--- config.mk ---
export PLATFORM = ihp-sg13g2
export DESIGN_NAME = pipe_hazard_sequencer
export DESIGN_NICKNAME = d
export VERILOG_FILES = /design/src/rtl/pipe_hazard_sequencer.sv
export SDC_FILE = /design/constraint.sdc
export NUM_CORES = 1
export LEC_CHECK = 0
export BUFFER_PORTS_ARGS = -buffer_cell sg13g2_buf_1
export CAP_MARGIN = 20
export CELL_PAD_IN_SITES_DETAIL_PLACEMENT = 0
export CELL_PAD_IN_SITES_GLOBAL_PLACEMENT = 1
export CORE_MARGIN = 20
export CORE_UTILIZATION = 45
export DETAILED_ROUTE_END_ITERATION = 7
export HOLD_SLACK_MARGIN = 0.06
export PLACE_DENSITY_LB_ADDON = 0.1
export SLEW_MARGIN = 20
export SYNTH_ARGS = -nofsm -noshare
export SYNTH_HDL_FRONTEND = slang
export SYNTH_SLANG_ARGS = --single-unit
--- constraint.sdc ---
create_clock -name clk -period 3.4 [get_ports clk]
set_input_delay 0.68 -clock clk [delete_from_list [all_inputs] [get_ports clk]]
set_output_delay 0.68 -clock clk [all_outputs]
set_load 0.005 [all_outputs]
--- src/rtl/pipe_hazard_sequencer.sv ---
// Stall/flush sequencer for the 5-stage pipeline: resolves load-use, taken-branch
// and data-memory-wait hazards with same-cycle control outputs.
module pipe_hazard_sequencer #(
    parameter int FLUSH_CYCLES = 1,
    parameter int MAX_WAIT     = 16,
    parameter int CNT_W        = 16
) (
    input  logic             clk,
    input  logic             rst,
    input  logic [4:0]       i_id_rs,
    input  logic [4:0]       i_id_rt,
    input  logic             i_id_uses_rt,
    input  logic             i_idex_memread,
    input  logic [4:0]       i_idex_rt,
    input  logic             i_branch_taken,
    input  logic             i_mem_busy,
    output logic             o_pc_write,
    output logic             o_ifid_write,
    output logic             o_ifid_flush,
    output logic             o_idex_write,
    output logic             o_idex_bubble,
    output logic             o_exmem_write,
    output logic             o_exmem_flush,
    output logic [1:0]       o_state,
    output logic [CNT_W-1:0] o_stall_cycles,
    output logic             o_wait_timeout
);

    typedef enum logic [1:0] {
        RUN      = 2'd0,
        MEM_WAIT = 2'd2,
        FLUSH    = 2'd3
    } state_t;

    state_t           r_state;
    logic [2:0]       r_flush_cnt;
    logic [7:0]       r_wait_cnt;
    logic [CNT_W-1:0] r_stall_cycles;
    logic             r_wait_timeout;

    state_t     w_next_state;
    logic [2:0] w_next_flush_cnt;
    logic [7:0] w_next_wait_cnt;
    logic       w_set_timeout;
    logic       w_lu;
    logic       w_pc_write;
    logic       w_ifid_write;
    logic       w_ifid_flush;
    logic       w_idex_write;
    logic       w_idex_bubble;
    logic       w_exmem_write;
    logic       w_exmem_flush;

    assign w_lu = i_idex_memread && (i_idex_rt != 5'd0) &&
                  ((i_idex_rt == i_id_rs) || (i_id_uses_rt && (i_idex_rt == i_id_rt)));

    always_comb begin
        w_next_state     = r_state;
        w_next_flush_cnt = r_flush_cnt;
        w_next_wait_cnt  = r_wait_cnt;
        w_set_timeout    = 1'b0;
        w_pc_write       = 1'b0;
        w_ifid_write     = 1'b0;
        w_ifid_flush     = 1'b0;
        w_idex_write     = 1'b0;
        w_idex_bubble    = 1'b0;
        w_exmem_write    = 1'b0;
        w_exmem_flush    = 1'b0;
        if (!rst) begin
            if (i_mem_busy) begin
                // Whole pipe frozen; FLUSH simply holds its remaining count.
                if (r_state == MEM_WAIT) begin
                    if (r_wait_cnt < 8'(MAX_WAIT))
                        w_next_wait_cnt = r_wait_cnt + 8'd1;
                    if (r_wait_cnt >= 8'(MAX_WAIT - 1))
                        w_set_timeout = 1'b1;
                end else if (r_state != FLUSH) begin
                    w_next_state    = MEM_WAIT;
                    w_next_wait_cnt = 8'd1;
                end
            end else if (r_state == FLUSH) begin
                w_pc_write       = 1'b1;
                w_ifid_write     = 1'b1;
                w_idex_write     = 1'b1;
                w_exmem_write    = 1'b1;
                w_ifid_flush     = 1'b1;
                w_idex_bubble    = 1'b1;
                w_next_flush_cnt = r_flush_cnt - 3'd1;
                if (r_flush_cnt <= 3'd1)
                    w_next_state = RUN;
            end else begin
                // RUN, or MEM_WAIT whose memory just became ready, behaves as RUN.
                w_pc_write      = 1'b1;
                w_ifid_write    = 1'b1;
                w_idex_write    = 1'b1;
                w_exmem_write   = 1'b1;
                w_next_state    = RUN;
                w_next_wait_cnt = 8'd0;
                if (i_branch_taken) begin
                    w_ifid_flush  = 1'b1;
                    w_idex_bubble = 1'b1;
                    w_exmem_flush = 1'b1;
                    if (FLUSH_CYCLES > 0) begin
                        w_next_state     = FLUSH;
                        w_next_flush_cnt = 3'(FLUSH_CYCLES);
                    end
                end else if (w_lu) begin
                    w_pc_write    = 1'b0;
                    w_ifid_write  = 1'b0;
                    w_idex_bubble = 1'b1;
                end
            end
        end
    end

    always_ff @(posedge clk) begin
        if (rst) begin
            r_state        <= RUN;
            r_flush_cnt    <= 3'd0;
            r_wait_cnt     <= 8'd0;
            r_stall_cycles <= '0;
            r_wait_timeout <= 1'b0;
        end else begin
            r_state     <= w_next_state;
            r_flush_cnt <= w_next_flush_cnt;
            r_wait_cnt  <= w_next_wait_cnt;
            if (w_set_timeout)
                r_wait_timeout <= 1'b1;
            if (!w_pc_write && (r_stall_cycles != {CNT_W{1'b1}}))
                r_stall_cycles <= r_stall_cycles + 1'b1;
        end
    end

    // A flush or bubble only has meaning on a register that is actually loading.
    assign o_pc_write     = w_pc_write;
    assign o_ifid_write   = w_ifid_write;
    assign o_ifid_flush   = w_ifid_flush & w_ifid_write;
    assign o_idex_write   = w_idex_write;
    assign o_idex_bubble  = w_idex_bubble & w_idex_write;
    assign o_exmem_write  = w_exmem_write;
    assign o_exmem_flush  = w_exmem_flush & w_exmem_write;
    assign o_state        = r_state;
    assign o_stall_cycles = r_stall_cycles;
    assign o_wait_timeout = r_wait_timeout;

endmodule

==> flow_metrics.env, run 1 <==
export IMPL_status="finished clean"
export IMPL_die_w_um=124.5
export IMPL_ys_flop_type="dfrbpq_1"
export IMPL_grt_overflow=0
export IMPL_cts_resized=0
export IMPL_syn_inst=206
export IMPL_whs_ps=295.4
export IMPL_clock_skew_ps=5.256
export IMPL_place_hpwl_mm=4.993
export IMPL_ys_types=30
export IMPL_cp_arrival_ps=1650
export IMPL_power_density_nw_per_um2=186.0
export IMPL_power_leakage_nw=182.6
export IMPL_r2r_slack_ps=2000
export IMPL_ys_warn_count=1
export IMPL_numCtsBuffers=9
export IMPL_dr_pass1_iters=4
export IMPL_die_area_um2=15500
export IMPL_hold_buffers=0
export IMPL_viasPerCell=5.397
export IMPL_end_kind="output port"
export IMPL_wl_mm=6.160
export IMPL_cp_max_fo=6
export IMPL_syn_avg_cell_area_um2=15.59
export IMPL_cp_start_kind="input port"
export IMPL_max_slew_margin=0.8525
export IMPL_fp_dieH_um=124.5
export IMPL_grt_pass1_wl_mm=9.993
export IMPL_pre_cts_ws_ps=1045
export IMPL_syn_cell_area_um2=3211
export IMPL_rows=21
export IMPL_setup_viol=0
export IMPL_tightest_slew_ps=369.9
export IMPL_wl_per_cell_um=21.10
export IMPL_design_area_um2=3874
export IMPL_path_class="in2out"
export IMPL_finalCritPeriodShare=0.6847
export IMPL_required_ps=2720
export IMPL_synth_seq_area_share=0.4576
export IMPL_clk_latency_ps=220
export IMPL_wl_metal4_um=57
export IMPL_layout_common_cells="buf_1, dfrbpq_1, tiehi"
export IMPL_wl_metal2_mm=3.529
export IMPL_ant_nets=0
export IMPL_finalSetupTns_ps=0
export IMPL_port_buffers=46
export IMPL_drt_iter0_markers=72
export IMPL_cts_sinks=30
export IMPL_vias=1576
export IMPL_taps=0
export IMPL_fanout_violations=0
export IMPL_grt_max_degree=9
export IMPL_min_path_type="reg2reg"
export IMPL_metal3WireLength_mm=2.574
export IMPL_cts_htree_levels=3
export IMPL_area_delta_synth_final_pct=20.62
export IMPL_ios=47
export IMPL_cap_viol_max_count=0
export IMPL_hold_viol=0
export IMPL_final_common_cell="buf_1"
export IMPL_antenna_cells=0
export IMPL_placed_cell_area_um2=3732
export IMPL_rsz0062_at_grt="no"
export IMPL_ys_ff_latch=30
export IMPL_track_usage=0.05724
export IMPL_start_util=0.4816
export IMPL_cts_path_max_buffers=2
export IMPL_antenna_found_initial=0
export IMPL_finalWorstSetupSlack_ps=1072
export IMPL_gp_congestion=0.4954
export IMPL_nets=313
export IMPL_path_clk_slew_ps=40
export IMPL_first_global_vias=1633
export IMPL_drive_gt1_frac=0.04452
export IMPL_cts_setup_buffers=0
export IMPL_core_area_um2=6668
export IMPL_drc_errors=0
export IMPL_root_buffer="buf_4"
export IMPL_finalCriticalPeriod_ps=2328
export IMPL_cts_tree="done"
export IMPL_ir_drop_mv=0.8743
export IMPL_max_freq_ghz=0.4296
export IMPL_slew_violations=0
-- routing by layer --
layer	part of all wire	vias to the layer above	track usage
Metal5	0	-	0
Metal4	0.0093	0	0
Metal1	-	880	-
Metal3	0.42	14	0.08673
Metal2	0.57	682	0.1502
-- final timing paths --
path / startpoint / endpoint / cells after the start
max reg2reg: o_stall_cycles[9] / o_stall_cycles[2] / 6
max: i_idex_rt[1] / o_pc_write / 7
min reg2reg: o_wait_timeout / o_wait_timeout / 2
min: o_wait_timeout / o_wait_timeout / 2
-- state kept, by name (all words and copies together), names as in the netlist --
name and count:
o_stall_cycles 16, r_wait_cnt 8, r_flush_cnt 3, o_state 2, o_wait_timeout 1
-- through the flow --
stage | instances | power (mW) | utilization
finish | 292 | 0.7205 | 0.5810
global route | 292 | 0.7513 | 0.5810
CTS | 292 | 0.7284 | 0.5810
detailed placement | 281 | 0.5429 | 0.5597
global placement | 281 | 0.5423 | 0.5597
floorplan | 235 | 0.5253 | -
-- layout make-up --
class	instances	area (um^2)
fillers	395	2794
multi-input cells	151	1566
flip-flops and latches	30	1470
repair buffers	54	391.9
tie cells	30	217.7
clock buffers	9	130.6
inverters	16	87.09
clock inverters	2	10.89
-- power breakdown --
group	internal, mW	total (mW)	switching [mW]
Combinational	0.0199	0.0491	0.0291
Sequential	0.483	0.489	0.00509
Clock	0.0983	0.183	0.0844
Total	0.602	0.720	0.119
-- cell usage after synthesis, types with 2 or more instances --
cell type | n | area, um^2
xnor2_1 | 2 | 29.03
or2_1 | 3 | 27.22
nand2_1 | 3 | 21.77
mux2_1 | 4 | 72.58
inv_1 | 16 | 87.09
nand3b_1 | 2 | 25.40
nor2b_1 | 9 | 81.65
nor2_1 | 26 | 188.7
and2_1 | 5 | 45.36
a21oi_1 | 19 | 172.4
xor2_1 | 13 | 188.7
nor4_1 | 2 | 21.77
o21ai_1 | 11 | 99.79
and3_1 | 3 | 38.10
nand4_1 | 7 | 76.20
buf_1 | 6 | 43.55
a21o_1 | 8 | 101.6
and4_1 | 6 | 87.09
a22oi_1 | 3 | 32.55
nor3_1 | 5 | 45.36
dfrbpq_1 | 30 | 1470
nand3_1 | 15 | 136.1
-- critical path: stages --
cell	delay [ps]
buf_1	80
xor2_1	130
nor4_2	160
a22oi_1	150
o21ai_1	280
inv_1	80
buf_1	90
-- kinds of logic (layout without fill, tap and decap cells) --
family / after synthesis / in the layout / synth area share
flip-flops: 30 / 30 / 0.4576
XOR/XNOR: 15 / 15 / 0.06780
AO/OA/AOI/OAI: 41 / 41 / 0.1265
AND/OR/NAND/NOR: 91 / 91 / 0.2706
multiplexers: 4 / 4 / 0.02260
buffers and inverters: 24 / 81 / 0.05254
other: 1 / 30 / 0.002260
Power figures use the tool's default switching activity.
==> inputs of run 2 (changes only) <==
--- a/config.mk
+++ b/config.mk
@@ -5,12 +5,13 @@
 export SDC_FILE = /design/constraint.sdc
 export NUM_CORES = 1
 export LEC_CHECK = 0
+export ABC_AREA = 1
 export BUFFER_PORTS_ARGS = -buffer_cell sg13g2_buf_1
 export CAP_MARGIN = 20
 export CELL_PAD_IN_SITES_DETAIL_PLACEMENT = 0
 export CELL_PAD_IN_SITES_GLOBAL_PLACEMENT = 1
 export CORE_MARGIN = 20
-export CORE_UTILIZATION = 45
+export CORE_UTILIZATION = 37
 export DETAILED_ROUTE_END_ITERATION = 7
 export HOLD_SLACK_MARGIN = 0.06
 export PLACE_DENSITY_LB_ADDON = 0.1
==> constraint.sdc (replaced) <==
create_clock -name clk -period 2.1 [get_ports clk]
set_input_delay 0.42 -clock clk [delete_from_list [all_inputs] [get_ports clk]]
set_output_delay 0.42 -clock clk [all_outputs]
set_load 0.005 [all_outputs]
==> run 2 against run 1 <==
  * Sequential power up 62%
  * Utilization down 10 points
  * Cell count up 4.5%
  * Sequential share of layout area up 0.95 points
  * Power up 62%
  * Die area up 12%
  * Register-to-register slack worse by 1600 ps
  * Global-route usage down 0.64 points
  * Combinational power up 53%
  * Area after synthesis down 3.6%
  * Clock skew up 1.1 ps
==> flow_metrics.env, run 2 <==
export IMPL_cts_htree_levels=3
export IMPL_ir_drop_mv=1.323
export IMPL_antenna_found_initial=0
export IMPL_cp_start_kind="input port"
export IMPL_vias=1498
export IMPL_taps=0
export IMPL_core_area_um2=7929
export IMPL_max_slew_margin=0.8905
export IMPL_grt_pass1_wl_mm=9.518
export IMPL_ys_warn_count=1
export IMPL_cp_arrival_ps=1330
export IMPL_viasPerCell=4.911
export IMPL_place_hpwl_mm=4.862
export IMPL_root_buffer="buf_4"
export IMPL_ys_flop_type="dfrbpq_1"
export IMPL_slew_violations=0
export IMPL_fp_dieH_um=131.5
export IMPL_cts_resized=0
export IMPL_path_class="in2out"
export IMPL_synth_simple_area_share=0.2859
export IMPL_antenna_cells=0
export IMPL_dr_pass1_iters=4
export IMPL_n_fill_cell=529
export IMPL_final_common_cell="buf_1"
export IMPL_ys_types=24
export IMPL_syn_avg_cell_area_um2=14.34
export IMPL_power_density_nw_per_um2=309.1
export IMPL_synth_area_mux_share=0
export IMPL_hold_buffers=0
export IMPL_required_ps=1680
export IMPL_layout_common_cells="buf_1, nand2_1, dfrbpq_1, tiehi, inv_1"
export IMPL_syn_cell_area_um2=3097
export IMPL_synthXorXnorAreaFrac=0.06561
export IMPL_drive_gt1_frac=0.04918
export IMPL_yosys_top_cells_count="nand2_1, dfrbpq_1, inv_1, a21oi_1, nor2_1"
export IMPL_path_clk_slew_ps=40
export IMPL_end_kind="output port"
export IMPL_r2r_slack_ps=370
export IMPL_tightest_slew_ps=274.5
export IMPL_area_delta_synth_final_pct=22.03
export IMPL_synth_seq_area_share=0.4745
export IMPL_hold_viol=0
export IMPL_cp_max_fo=6
export IMPL_ios=47
export IMPL_track_usage=0.05088
export IMPL_synth_comb_area_leader="simple AND/OR/NAND/NOR gates"
export IMPL_rsz0062_at_grt="no"
export IMPL_setup_viol=0
export IMPL_finalCritPeriodShare=0.8317
export IMPL_gp_congestion=0.5428
export IMPL_nets=326
export IMPL_finalCriticalPeriod_ps=1747
export IMPL_status="finished clean"
export IMPL_syn_inst=216
export IMPL_ant_nets=0
export IMPL_min_path_type="reg2reg"
export IMPL_wl_mm=5.853
export IMPL_fanout_violations=0
export IMPL_finalWorstSetupSlack_ps=353.4
export IMPL_die_area_um2=17290
export IMPL_numCtsBuffers=9
export IMPL_rows=23
export IMPL_yosys_area_top_type="dfrbpq_1"
export IMPL_netlist_area_leader_share=0.4745
export IMPL_max_freq_ghz=0.5725
export IMPL_die_w_um=131.5
export IMPL_cts_sinks=30
export IMPL_power_leakage_nw=260.8
export IMPL_grt_overflow=0
export IMPL_synth_most_common_cell="nand2_1"
export IMPL_cts_setup_buffers=0
export IMPL_drt_iter0_markers=57
export IMPL_clk_latency_ps=230
export IMPL_pre_cts_ws_ps=333.7
export IMPL_ys_top_cells_by_area="dfrbpq_1, nand2_1, a21oi_1, nor2_1, nand3_1"
export IMPL_finalSetupTns_ps=0
export IMPL_start_util=0.3906
export IMPL_largest_register_ff_count=16
export IMPL_first_global_vias=1590
export IMPL_synth_compound_area_frac=0.09900
export IMPL_port_buffers=46
export IMPL_cts_tree="done"
export IMPL_clock_skew_ps=6.381
export IMPL_cts_path_max_buffers=2
export IMPL_ys_ff_latch=30
export IMPL_drc_errors=0
export IMPL_wl_per_cell_um=19.19
export IMPL_grt_max_degree=9
export IMPL_cap_viol_max_count=0
==> run 2: worst paths after layout <==
| path | cells after the start | start | to |
|---|---|---|---|
| max | 9 | i_idex_rt[1] | o_pc_write |
| min | 2 | r_wait_cnt[7] | r_wait_cnt[7] |
| max reg2reg | 11 | o_stall_cycles[0] | o_stall_cycles[7] |
| min reg2reg | 2 | r_wait_cnt[7] | r_wait_cnt[7] |
==> run 2: layout make-up <==
class	instances	area (um^2)	area share
multi-input cells	151	1395	0.3692
flip-flops and latches	30	1470	0.3889
clock inverters	2	10.89	0.002880
clock buffers	9	130.6	0.03457
inverters	27	148.8	0.03937
tie cells	30	217.7	0.05761
repair buffers	56	406.4	0.1075
==> run 2: cell families after synthesis <==
family | count (synthesis)
AO/OA/AOI/OAI | 33
XOR/XNOR | 14
buffers and inverters | 34
flip-flops | 30
other | 1
AND/OR/NAND/NOR | 104
==> run 2: worst max-delay path, stage by stage <==
cell,delay [ps]
buf_1,90
xor2_1,110
a21oi_1,70
nand3_1,80
o21ai_1,120
nand3_1,90
nand2_1,110
inv_1,130
buf_1,100
==> run 2: stage by stage <==
stage	cells	utilization	instance area, um^2	power, mW	hold slack, ps
after global routing	305	0.4767	3779	1.221	295.2
after CTS	305	0.4767	3779	1.181	286.6
final	305	0.4767	3779	1.168	284.9
after floorplan	245	-	3308	0.8459	256.4
after global placement	294	0.4588	3638	0.8779	275.7
after detailed placement	294	0.4588	3638	0.8779	275.2
==> run 2: per-layer routing <==
layer,vias to the layer above,wire length [um],GRT usage
Metal1,873,-,-
Metal2,621,3220,0.1299
Metal3,4,2616,0.07985
Metal4,0,16,0
Metal5,-,0,0
==> run 2: report_power, final <==
| group | switching, mW | total (mW) | internal [mW] |
|---|---|---|---|
| clock network | 0.141 | 0.300 | 0.159 |
| registers | 0.00687 | 0.793 | 0.786 |
| logic | 0.0456 | 0.0751 | 0.0295 |
==> inputs of run 3 (changes only) <==
--- a/config.mk
+++ b/config.mk
@@ -5,13 +5,13 @@
 export SDC_FILE = /design/constraint.sdc
 export NUM_CORES = 1
 export LEC_CHECK = 0
-export ABC_AREA = 1
+export ABC_AREA = 0
 export BUFFER_PORTS_ARGS = -buffer_cell sg13g2_buf_1
 export CAP_MARGIN = 20
 export CELL_PAD_IN_SITES_DETAIL_PLACEMENT = 0
 export CELL_PAD_IN_SITES_GLOBAL_PLACEMENT = 1
 export CORE_MARGIN = 20
-export CORE_UTILIZATION = 37
+export CORE_UTILIZATION = 38
 export DETAILED_ROUTE_END_ITERATION = 7
 export HOLD_SLACK_MARGIN = 0.06
 export PLACE_DENSITY_LB_ADDON = 0.1
==> constraint.sdc (replaced) <==
create_clock -name clk -period 1.6 [get_ports clk]
set_input_delay 0.32 -clock clk [delete_from_list [all_inputs] [get_ports clk]]
set_output_delay 0.32 -clock clk [all_outputs]
set_load 0.005 [all_outputs]
==> run 3 against run 2 <==
  * Utilization rose by 2.2 points
  * Worst setup slack worse by 240 ps
  * Global-route usage up 0.17 points
  * Power rose by 32%
  * Via count rose by 5.0%
  * Clock-buffer cell count is the same
  * Register-to-register slack got worse by 80 ps
  * Routed wire length is 5.1% higher
==> flow_metrics.env, run 3 (synthesis gave the netlist of run 1 again) <==
export IMPL_final_common_cell="buf_1"
export IMPL_gp_congestion=0.5007
export IMPL_required_ps=1280
export IMPL_start_util=0.4029
export IMPL_ir_drop_mv=3.040
export IMPL_hold_viol=0
export IMPL_final_core_util=0.4985
export IMPL_setup_viol=0
export IMPL_antenna_found_initial=0
export IMPL_cp_slowest_cell="nor4_2"
export IMPL_first_global_vias=1661
export IMPL_viasPerCell=5.209
export IMPL_crit_top_cell="buf_1"
export IMPL_critical_path_reg2reg_endpoint="o_stall_cycles[10]"
export IMPL_multi_input_area_um2=1566
export IMPL_cts_htree_levels=3
export IMPL_cts_path_max_buffers=2
export IMPL_layout_common_cells="buf_1, dfrbpq_1, tiehi"
export IMPL_end_kind="output port"
export IMPL_r2r_slack_ps=290
export IMPL_ant_nets=0
export IMPL_tightest_slew_ps=342.1
export IMPL_finalCritPeriodShare=0.9291
export IMPL_clk_latency_ps=220
export IMPL_dr_pass1_iters=4
export IMPL_finalWorstSetupSlack_ps=113.5
export IMPL_n_fill_cell=503
export IMPL_fp_dieH_um=131.9
export IMPL_core_area_um2=7971
export IMPL_pre_cts_ws_ps=65.36
export IMPL_numCtsBuffers=9
export IMPL_placed_cell_area_um2=3808
export IMPL_path_class="in2out"
export IMPL_cp_arrival_ps=1170
export IMPL_rows=23
export IMPL_startpoint="i_idex_rt[1]"
export IMPL_power_leakage_nw=256.3
export IMPL_cap_viol_max_count=0
export IMPL_slew_violations=0
export IMPL_holdPathStages=2
export IMPL_cts_tree="done"
export IMPL_ios=47
export IMPL_cp_start_kind="input port"
export IMPL_finalSetupTns_ps=0
export IMPL_vias=1573
export IMPL_max_slew_margin=0.8635
export IMPL_path_cells="buf_1 -> xor2_1 -> nor4_2 -> a22oi_1 -> buf_2 -> o21ai_1 -> and2_1 -> buf_1"
export IMPL_drt_iter0_markers=60
export IMPL_critPathMaxStageDelay_ps=150
export IMPL_path_clk_slew_ps=40
export IMPL_grt_max_degree=9
export IMPL_clock_skew_ps=5.391
export IMPL_antenna_cells=0
export IMPL_crit_buf_inv=3
export IMPL_port_buffers=46
export IMPL_wl_mm=6.149
export IMPL_die_area_um2=17410
export IMPL_root_buffer="buf_4"
export IMPL_track_usage=0.05254
export IMPL_seqCellArea_um2=1470
export IMPL_area_delta_synth_final_pct=23.73
export IMPL_holdCritStartpoint="o_wait_timeout"
export IMPL_finalCriticalPeriod_ps=1487
export IMPL_cp_max_fo=3
export IMPL_min_path_type="reg2reg"
export IMPL_r2r_start="o_stall_cycles[1]"
export IMPL_whs_endpoint="o_wait_timeout"
export IMPL_nets=323
export IMPL_crit_family="buffers and inverters"
export IMPL_max_freq_ghz=0.6727
export IMPL_reg2regPathDepth=7
export IMPL_p_total_mw=1.542
export IMPL_drc_errors=0
export IMPL_place_hpwl_mm=4.942
export IMPL_taps=0
export IMPL_status="finished clean"
export IMPL_die_w_um=131.9
export IMPL_largest_register_ff_count=16
export IMPL_power_density_nw_per_um2=388.2
export IMPL_fanout_violations=0
export IMPL_drive_gt1_frac=0.05629
export IMPL_cts_sinks=30
export IMPL_wl_per_cell_um=20.36
export IMPL_grt_pass1_wl_mm=10.01
export IMPL_grt_overflow=0
export IMPL_design_area_um2=3974
export IMPL_rsz0062_at_grt="no"
run 3: cell types whose count changed in the layout (fill, tap and decap cells not counted), sizes merged, moves of 6 or more:
cell	change
inv	-11
a21o	+6
buf	+8
xor2	+8
nand2	-33
and4	+6
xnor2	-7
run 3: how the worst max path moves through the flow:
stage	cells after the start	slack, ps	to
after global placement	9	110	o_stall_cycles[2]
after global routing	8	2	o_idex_bubble
after CTS	8	80	o_idex_bubble
after floorplan	7	200	o_pc_write
final	8	110	o_idex_bubble
after detailed placement	9	70	o_stall_cycles[2]
run 3: cell type report:
cell class,count,share of cell area
clock inverters,2,0.002740
clock buffers,9,0.03288
tie cells,30,0.05479
repair buffers,64,0.1237
flip-flops and latches,30,0.3699
multi-input cells,151,0.3941
inverters,16,0.02192
run 3: report_power, final:
part           internal, mW  switching, mW
clock network         0.209          0.185
logic                0.0470         0.0627
registers              1.03         0.0109
run 3: metal layers:
metal | vias to the layer above | share of wire | track usage | wire length [um]
Metal1 | 892 | - | - | -
Metal2 | 672 | 0.56 | 0.1326 | 3427
Metal3 | 9 | 0.43 | 0.08364 | 2663
Metal4 | 0 | 0.0094 | 0 | 58
Metal5 | - | 0 | 0 | 0
run 3: repair_timing:
action / in CTS / in global routing
setup endpoints to repair: 0 / 3
hold buffers: 0 / 0
setup buffers: 0 / 3
resized for setup: 0 / 1
run 3: worst reg2reg max path: stages, from the launching register on:
cell and delay (ps):
dfrbpq_1 240, and4_1 190, and4_1 170, nand3b_1 90
o21ai_1 180, buf_8 140, nand3_1 80, a21oi_1 90
run 3: metrics by stage:
step	std cells	hold WS (ps)
floorplan	235	269.3
global placement	288	276.6
detailed placement	288	279.5
CTS	299	289.3
global route	302	316.5
finish	302	285.6
